`config.mk`:
```
export PLATFORM = asap7
export DESIGN_NAME = mult_share_arbiter
export DESIGN_NICKNAME = d
export VERILOG_FILES = /design/src/rtl/mult_arb_pkg.sv /design/src/rtl/mult_core.sv /design/src/rtl/mult_share_arbiter.sv
export SDC_FILE = /design/constraint.sdc
export NUM_CORES = 1
export LEC_CHECK = 0
export BUFFER_PORTS_ARGS = -buffer_cell BUFx2_ASAP7_75t_R
export CORE_UTILIZATION = 59
export CORNER = TC
export CTS_CLUSTER_SIZE = 10
export DETAILED_ROUTE_END_ITERATION = 10
export GPL_TIMING_DRIVEN = 0
export PLACE_DENSITY = 0.95
export SLEW_MARGIN = 5
export SYNTH_ARGS = -nofsm -noshare
export SYNTH_HDL_FRONTEND = slang
export SYNTH_SLANG_ARGS = --single-unit
```
`constraint.sdc`:
```
# times in ps, capacitances in fF
create_clock -name clk -period 750 [get_ports clk]
set_clock_uncertainty 15 [all_clocks]
set_input_delay 37.5 -clock clk [delete_from_list [all_inputs] [get_ports clk]]
set_output_delay 37.5 -clock clk [all_outputs]
set_load 2 [all_outputs]
```
`src/rtl/mult_arb_pkg.sv`:
```
// Shared types and the round-robin pick function for the multiplier-sharing arbiter.
package mult_arb_pkg;

    // Largest requester count the pick function can search.
    localparam int MAX_REQ = 32;

    typedef enum logic [1:0] {
        IDLE = 2'd0,
        MUL  = 2'd1,
        RESP = 2'd2
    } state_t;

    typedef struct packed {
        logic        found;
        logic [31:0] idx;
    } pick_t;

    // First set bit of valid, searching from ptr upward and wrapping at nreq.
    function automatic pick_t rr_pick(input logic [MAX_REQ-1:0] valid,
                                      input int unsigned       ptr,
                                      input int unsigned       nreq);
        pick_t       r;
        int unsigned j;
        r.found = 1'b0;
        r.idx   = '0;
        for (int unsigned k = 0; k < MAX_REQ; k++) begin
            if (k < nreq) begin
                j = ptr + k;
                if (j >= nreq) j = j - nreq;
                if (!r.found && valid[j[4:0]]) begin
                    r.found = 1'b1;
                    r.idx   = j;
                end
            end
        end
        return r;
    endfunction

endpackage

```
`src/rtl/mult_core.sv`:
```
// Registered unsigned W x W multiplier; updates only when enabled.
module mult_core #(
    parameter int W = 4
) (
    input  logic           clk,
    input  logic           rst,
    input  logic           en,
    input  logic [W-1:0]   a,
    input  logic [W-1:0]   b,
    output logic [2*W-1:0] y
);

    always_ff @(posedge clk or negedge rst) begin
        if (!rst) begin
            y <= '0;
        end else if (en) begin
            y <= a * b;
        end
    end

endmodule

```
`src/rtl/mult_share_arbiter.sv`:
```
// Round-robin arbiter time-sharing one registered multiplier among NREQ requesters.
module mult_share_arbiter
    import mult_arb_pkg::*;
#(
    parameter int NREQ = 4,
    parameter int W    = 4,
    parameter int IDW  = $clog2(NREQ)
) (
    input  logic              clk,
    input  logic              rst,
    input  logic [NREQ-1:0]   req_valid,
    input  logic [NREQ*W-1:0] req_a,
    input  logic [NREQ*W-1:0] req_b,
    output logic [NREQ-1:0]   req_ready,
    output logic              rsp_valid,
    input  logic              rsp_ready,
    output logic [2*W-1:0]    rsp_y,
    output logic [IDW-1:0]    rsp_id,
    output logic              busy
);

    state_t             state;
    state_t             state_next;
    logic [IDW-1:0]     rr_ptr;
    logic [IDW-1:0]     rr_ptr_next;
    logic [MAX_REQ-1:0] valid_ext;
    pick_t              pick;
    logic [IDW-1:0]     grant_id;
    logic               accept;
    logic               core_en;

    logic [W-1:0]       a_p0;
    logic [W-1:0]       b_p0;
    logic [IDW-1:0]     id_p0;

    always_comb begin
        valid_ext               = '0;
        valid_ext[NREQ-1:0]     = req_valid;
        pick                    = rr_pick(valid_ext, 32'(rr_ptr), NREQ);
    end

    assign grant_id = IDW'(pick.idx);
    assign accept   = (state == IDLE) && pick.found;
    assign core_en  = (state == MUL);
    assign busy     = (state != IDLE);

    // Grant is combinational so a requester sees ready in the same cycle it asserts valid.
    always_comb begin
        req_ready = '0;
        if (rst && accept) begin
            req_ready[grant_id] = 1'b1;
        end
    end

    always_comb begin
        rr_ptr_next = (rsp_id == IDW'(NREQ - 1)) ? '0 : rsp_id + 1'b1;
    end

    always_comb begin
        state_next = state;
        case (state)
            IDLE:    if (accept) state_next = MUL;
            MUL:     state_next = RESP;
            RESP:    if (rsp_ready) state_next = IDLE;
            default: state_next = IDLE;
        endcase
    end

    always_ff @(posedge clk or negedge rst) begin
        if (!rst) begin
            state     <= IDLE;
            rr_ptr    <= '0;
            rsp_valid <= 1'b0;
            rsp_id    <= '0;
        end else begin
            state <= state_next;
            if (state == MUL) begin
                rsp_valid <= 1'b1;
                rsp_id    <= id_p0;
            end else if (state == RESP && rsp_ready) begin
                rsp_valid <= 1'b0;
                rr_ptr    <= rr_ptr_next;
            end
        end
    end

    // Stage p0: operands captured at the accept edge only
    always_ff @(posedge clk) begin
        if (accept) begin
            a_p0  <= req_a[grant_id*W +: W];
            b_p0  <= req_b[grant_id*W +: W];
            id_p0 <= grant_id;
        end
    end

    // Stage p1: product registered during MUL and held as the response payload
    mult_core #(
        .W (W)
    ) u_core (
        .clk (clk),
        .rst (rst),
        .en  (core_en),
        .a   (a_p0),
        .b   (b_p0),
        .y   (rsp_y)
    );

endmodule

```
==> impl_metrics.csv, run 1 <==
group,metric,value,unit
finish,areaGrowthSynthToFinish,22.6,%
routing,avgRoutedWirePerCell,1.46,um
finish,final_common_cell,"BUFx2",
synth,ys_top_cells_by_area,"DFFASRHQNx1 19%, DFFHQNx1 10%, NAND2x1 7.5%, OA31x2 6.0%, OA21x2 4.9%",
floorplan,io_pins,55,
finish,drive_gt1_frac,0.440,
global_route,first_global_vias,2021,
worst_setup_path,crit_arrival,531,ps
worst_setup_path,path_class,"reg2reg",
synth,synth_top_area_share,0.194,
timing,fmax,2040,MHz
synth,synth.distinct_cells,36,
routing,viasPerCell,6.18,
place,gp_congestion,0.536,
place,dpl_cell_area,35.2,um2
timing,fin_ws,259,ps
global_route,grt_overflow,0,
synth,synthCells,226,
synth,synthFlopType,"DFFASRHQNx1",
worst_setup_path,required,791,ps
hold_path,min_path_type,"in2async",
worst_setup_path,reg2reg_from,"a_p0[2]",
routing,route.detailed.drc,0,
finish,multi_input_area,18.4,um2
synth,yosysSeqAreaShare,0.294,
finish,nFillCells,229,
routing,drt-pass1-iter-count,3,
floorplan,coreArea,47.0,um2
place,dpl_worst_slack,257,ps
global_route,grt_use_m3,0.162,
timing,hold_violations,0,
routing,drt_iter0_drc,34,
flow_run,cap_violations,0,
routing,m4_length,78,um
cts,cts.repair.resized,0,
timing,hold_ws,3.64,ps
finish,seq_area,8.60,um2
floorplan,start_util,0.622,
timing,min_period,491,ps
synth,synth-simple-area-share,0.259,
cts,cts_buffers,3,
worst_setup_path,start_kind,"register",
timing,rsz0062_at_grt,"false",
cts,clk_latency,55,ps
finish,nets,346,
place,io_buffers,53,
worst_setup_path,cp-end-kind,"register",
global_route,grt_first_pass_wirelength,877,um
synth,async_flop_share,0.600,
timing,drv_slew,0,
timing,final-setup-viol-count,0,
worst_setup_path,reg2regPathDepth,11,
synth,synth_compound_area_frac,0.283,
global_route,grtUsageTotal,0.0848,
floorplan,die_y,9.04,um
cts,htree_levels,1,
worst_setup_path,reg2reg_to,"u_core.y[6]",
routing,wirelength,514,um
global_route,grt_max_degree,17,
cts,cts_tree,"done",
worst_setup_path,critPathMaxFanout,10,
synth,synth_xor_area_frac,0.0503,
cts,clock-sinks,25,
floorplan,fp-row-count,25,
outcome,status,"finished, final reports clean",
synth,synth_comb_area_leader,"compound AO/OA/AOI/OAI gates",
synth,synth-seq-cells,25,
timing,slew_headroom,0.653,
finish,stdcell_area,35.9,um2
timing,worstMarginPinSlew,111,ps
cts,clockBufferDepth,2,
routing,vias,2177,
finish,final_cell_mix,"69 x BUFx2, 25 x NAND2x1, 23 x INVx1",
timing,post-route-period-util,0.654,
routing,drtAntennaViolNets,0,
worst_setup_path,r2r_setup_slack,259,ps
synth,synth_top_area_cell,"DFFASRHQNx1",
synth,yosys_warnings,1,
floorplan,dieArea,81.7,um2
place,dp_hpwl,424,um
global_route,grt_use_m4,0.0432,
finish,diodes,0,
cts,cts-root-buf,"BUFx2",
synth,avgSynthCellArea,0.129,um2
routing,wl_m2,175,um
global_route,top_usage_layer,"M2",
global_route,gr-usage-m2,0.181,
routing,wl_m3,244,um
synth,netlist_area,29.2,um2
cts,clk_pin_slew,52,ps
synth,yosys.area_share.adder,0.0369,
floorplan,die_w,9.04,um
timing,setup_tns,0,ps
==> synth_stat cells (all sizes together), types with 4 or more instances <==
cell type,number
NOR2,16
BUF,13
OR3,7
OA21,14
NAND2,25
AO21,12
OA31,8
AOI21,6
XNOR2,9
FA,4
AND2,14
AND3,11
DFFHQN,10
DFFASRHQN,15
INV,24
AO22,9
OR2,5
==> cell type report <==
class / count / area share
multi-input combinational: 163 / 0.513
sequential: 25 / 0.240
timing repair buffer: 58 / 0.118
tap: 50 / 0.0407
buffer: 13 / 0.0317
inverter: 24 / 0.0297
tie: 15 / 0.0183
clock buffer: 3 / 0.00610
clock inverter: 1 / 0.00285
==> logic make-up (layout without fill, tap and decap cells) <==
group	after synthesis	after routing
AO/OA/AOI/OAI	64	64
flip-flops	25	25
XOR/XNOR	9	9
adder cells (fa/ha/maj)	6	6
AND/OR/NAND/NOR	84	84
buffers and inverters	37	99
other	1	15
==> per-stage QoR <==
step / utilization / cells
3_5_place_dp: 0.748 / 343
6_report: 0.763 / 352
5_1_grt: 0.763 / 352
3_3_place_gp: 0.748 / 343
4_1_cts: 0.761 / 351
2_1_floorplan: - / 240
==> flip-flops by register name, indices dropped and copies added (netlist names) <==
register	count
u_core.y	8
id_p0	2
a_p0	4
b_p0	4
rsp_valid	1
rsp_id	2
state	2
rr_ptr	2
==> how the worst max path moves through the flow <==
stage	from	depth (start not counted)	slack, ps	endpoint
floorplan	a_p0[2]	11	283	u_core.y[6]
global placement	a_p0[2]	11	263	u_core.y[6]
detailed placement	a_p0[2]	11	257	u_core.y[6]
CTS	a_p0[2]	11	255	u_core.y[6]
global route	a_p0[2]	11	241	u_core.y[6]
finish	a_p0[2]	11	259	u_core.y[6]
==> critical path: stages (launching register included) <==
cell      delay [ps]
DFFHQNx1          64
BUFx2             40
OR2x2             32
XNOR2x2           29
XNOR2x2           36
FAx1              88
INVx1             24
FAx1              42
OA211x2           48
OAI22x1           14
XNOR2x2           38
OA21x2            23
==> repair_timing <==
item,CTS,global route
hold endpoints to repair,16,1
hold buffers,4,1
setup buffers,0,0
==> layer usage <==
| metal | vias to the layer above | share of wire |
|---|---|---|
| M1 | 893 | - |
| M2 | 1134 | 0.34 |
| M3 | 138 | 0.47 |
| M4 | 12 | 0.15 |
| M5 | 0 | 0.029 |
| M6 | 0 | 0 |
| M7 | - | 0 |
Power of run 1 is not shown: default switching activity piles up to over one toggle a cycle in this logic, so the estimate is an artifact.
==> run 2: changes to the inputs <==
- CORE_UTILIZATION: 59 -> 50
- PLACE_DENSITY: 0.95 -> 0.88
- clock period: 750 -> 440 ps (I/O delays scaled with it)
==> run 2 against run 1 <==
  * Setup slack lost 250 ps
  * Via count grew 6.4%
  * Die area grew 14%
  * Core utilization shrank 8.8 points
  * Sequential share of layout area shrank 1.8 points
  * Critical path depth grew 1
  * Design area grew 8.3%
  * Register-to-register slack lost 250 ps
  * Critical endpoint unchanged
  * Largest cell class unchanged
==> impl_metrics.csv, run 2 (synthesized netlist as in run 1, its figures left out) <==
group,metric,value,unit
routing,wl_m3,299,um
worst_setup_path,setup.worst_path.start,"a_p0[2]",
finish,nFillCells,304,
global_route,first_global_vias,2277,
cts,clockBufferDepth,2,
timing,slew_headroom,0.652,
cts,clock-sinks,25,
floorplan,die_y,9.65,um
routing,wl_m2,188,um
timing,drv_slew,0,
timing,worstMarginPinSlew,111,ps
worst_setup_path,path_class,"reg2reg",
finish,areaGrowthSynthToFinish,32.8,%
floorplan,dieArea,93.1,um2
floorplan,die_w,9.65,um
timing,setup_tns,0,ps
timing,hold_ws,5.46,ps
place,dp_hpwl,438,um
hold_path,timing.hold.worst.start,"rsp_ready",
global_route,grt_overflow,0,
cts,clk_pin_slew,43,ps
routing,vias,2316,
routing,m4_length,75,um
worst_setup_path,crit_arrival,465,ps
cts,htree_levels,1,
worst_setup_path,reg2regPathDepth,12,
worst_setup_path,cp-end-kind,"register",
worst_setup_path,reg2reg_from,"a_p0[2]",
floorplan,io_pins,55,
hold_path,min_path_type,"in2reg",
place,gp_congestion,0.541,
worst_setup_path,critPathMaxFanout,5,
finish,stdcell_count,391,
cts,cts_buffers,3,
worst_setup_path,cp-endpoint,"u_core.y[6]",
routing,viasPerCell,5.92,
global_route,grt_max_degree,16,
routing,wirelength,580,um
cts,clk_latency,51,ps
cts,cts_tree,"done",
timing,fmax,2330,MHz
timing,final-setup-viol-count,0,
timing,post-route-period-util,0.977,
finish,multi_input_area,18.4,um2
place,dpl_worst_slack,-35.7,ps
place,io_buffers,53,
routing,route.detailed.drc,0,
worst_setup_path,required,475,ps
finish,top_register,"u_core.y",
routing,drt-pass1-iter-count,4,
worst_setup_path,r2r_setup_slack,10,ps
floorplan,fp-row-count,28,
timing,min_period,430,ps
finish,nets,379,
routing,drtAntennaViolNets,0,
flow_run,cap_violations,0,
outcome,status,"finished, final reports clean",
finish,final_cell_mix,"87 x BUFx2, 25 x NAND2x1, 23 x INVx1",
hold_path,hold_depth,5,
worst_setup_path,reg2reg_to,"u_core.y[6]",
floorplan,start_util,0.508,
finish,diodes,0,
routing,avgRoutedWirePerCell,1.48,um
finish,final_common_cell,"BUFx2",
global_route,grt_first_pass_wirelength,958,um
timing,fin_ws,9.92,ps
floorplan,coreArea,57.6,um2
finish,seq_area,8.60,um2
finish,largest_register_ffs,8,
timing,hold_violations,0,
place,dpl.cell_count,349,
routing,drt_iter0_drc,17,
global_route,grtUsageTotal,0.0806,
cts,cts-root-buf,"BUFx2",
finish,drive_gt1_frac,0.496,
finish,biggestRegsByFlops,"u_core.y x8, a_p0 x4, b_p0 x4",
worst_setup_path,start_kind,"register",
## run 2: cell count changes in the layout (fill, tap and decap cells not counted), sizes merged
cell,change
BUF,+34
INV,-1
## run 2: worst min-delay path by stage
| stage | to | slack, ps |
|---|---|---|
| 6_report | state[1] | 5 |
| 5_1_grt | state[1] | 5 |
| 4_1_cts | state[1] | 5 |
| 3_5_place_dp | u_core.y[6] | 20 |
| 3_3_place_gp | u_core.y[4] | 19 |
| 2_1_floorplan | rr_ptr[0] | -14 |
## run 2: metal layers
layer / vias to the layer above / GRT usage / part of all wire
M7: - / 0 / 0
M6: 0 / 0 / 0
M5: 0 / 0.0203 / 0.026
M4: 18 / 0.0426 / 0.13
M3: 127 / 0.171 / 0.52
M2: 1213 / 0.158 / 0.32
M1: 958 / - / -
## run 2: final cells by class
| type | instances | share of cell area |
|---|---|---|
| inverter | 24 | 0.0274 |
| clock buffer | 4 | 0.00751 |
| buffer | 13 | 0.0349 |
| sequential | 25 | 0.222 |
| tie | 15 | 0.0169 |
| multi-input combinational | 163 | 0.474 |
| tap | 56 | 0.0421 |
| timing repair buffer | 91 | 0.176 |
## run 2: through the flow
step / area, um2 / utilization
2_1_floorplan: 29.9 / -
3_3_place_gp: 35.4 / 0.616
3_5_place_dp: 35.4 / 0.616
4_1_cts: 37.8 / 0.657
5_1_grt: 38.8 / 0.675
6_report: 38.8 / 0.675
## run 2: worst max-delay path, cell delays in order, from the launching register on
cell	delay, ps
DFFHQNx1	64
BUFx6f	25
OR2x2	23
XNOR2x2	29
XNOR2x2	37
FAx1	56
INVx1	23
FAx1	21
BUFx3	27
OA211x2	33
OAI22x1	15
XNOR2x2	37
OA21x2	23
## run 2: what timing repair did
| item | in CTS | in global routing |
|---|---|---|
| hold buffers | 25 | 0 |
| pin swaps | 2 | 2 |
| setup buffers | 3 | 10 |
| gates resized for setup | 0 | 4 |
| endpoints found under the hold margin | 25 | 0 |
| setup endpoints to repair | 3 | 2 |
Power of run 2 is left out for the same reason.
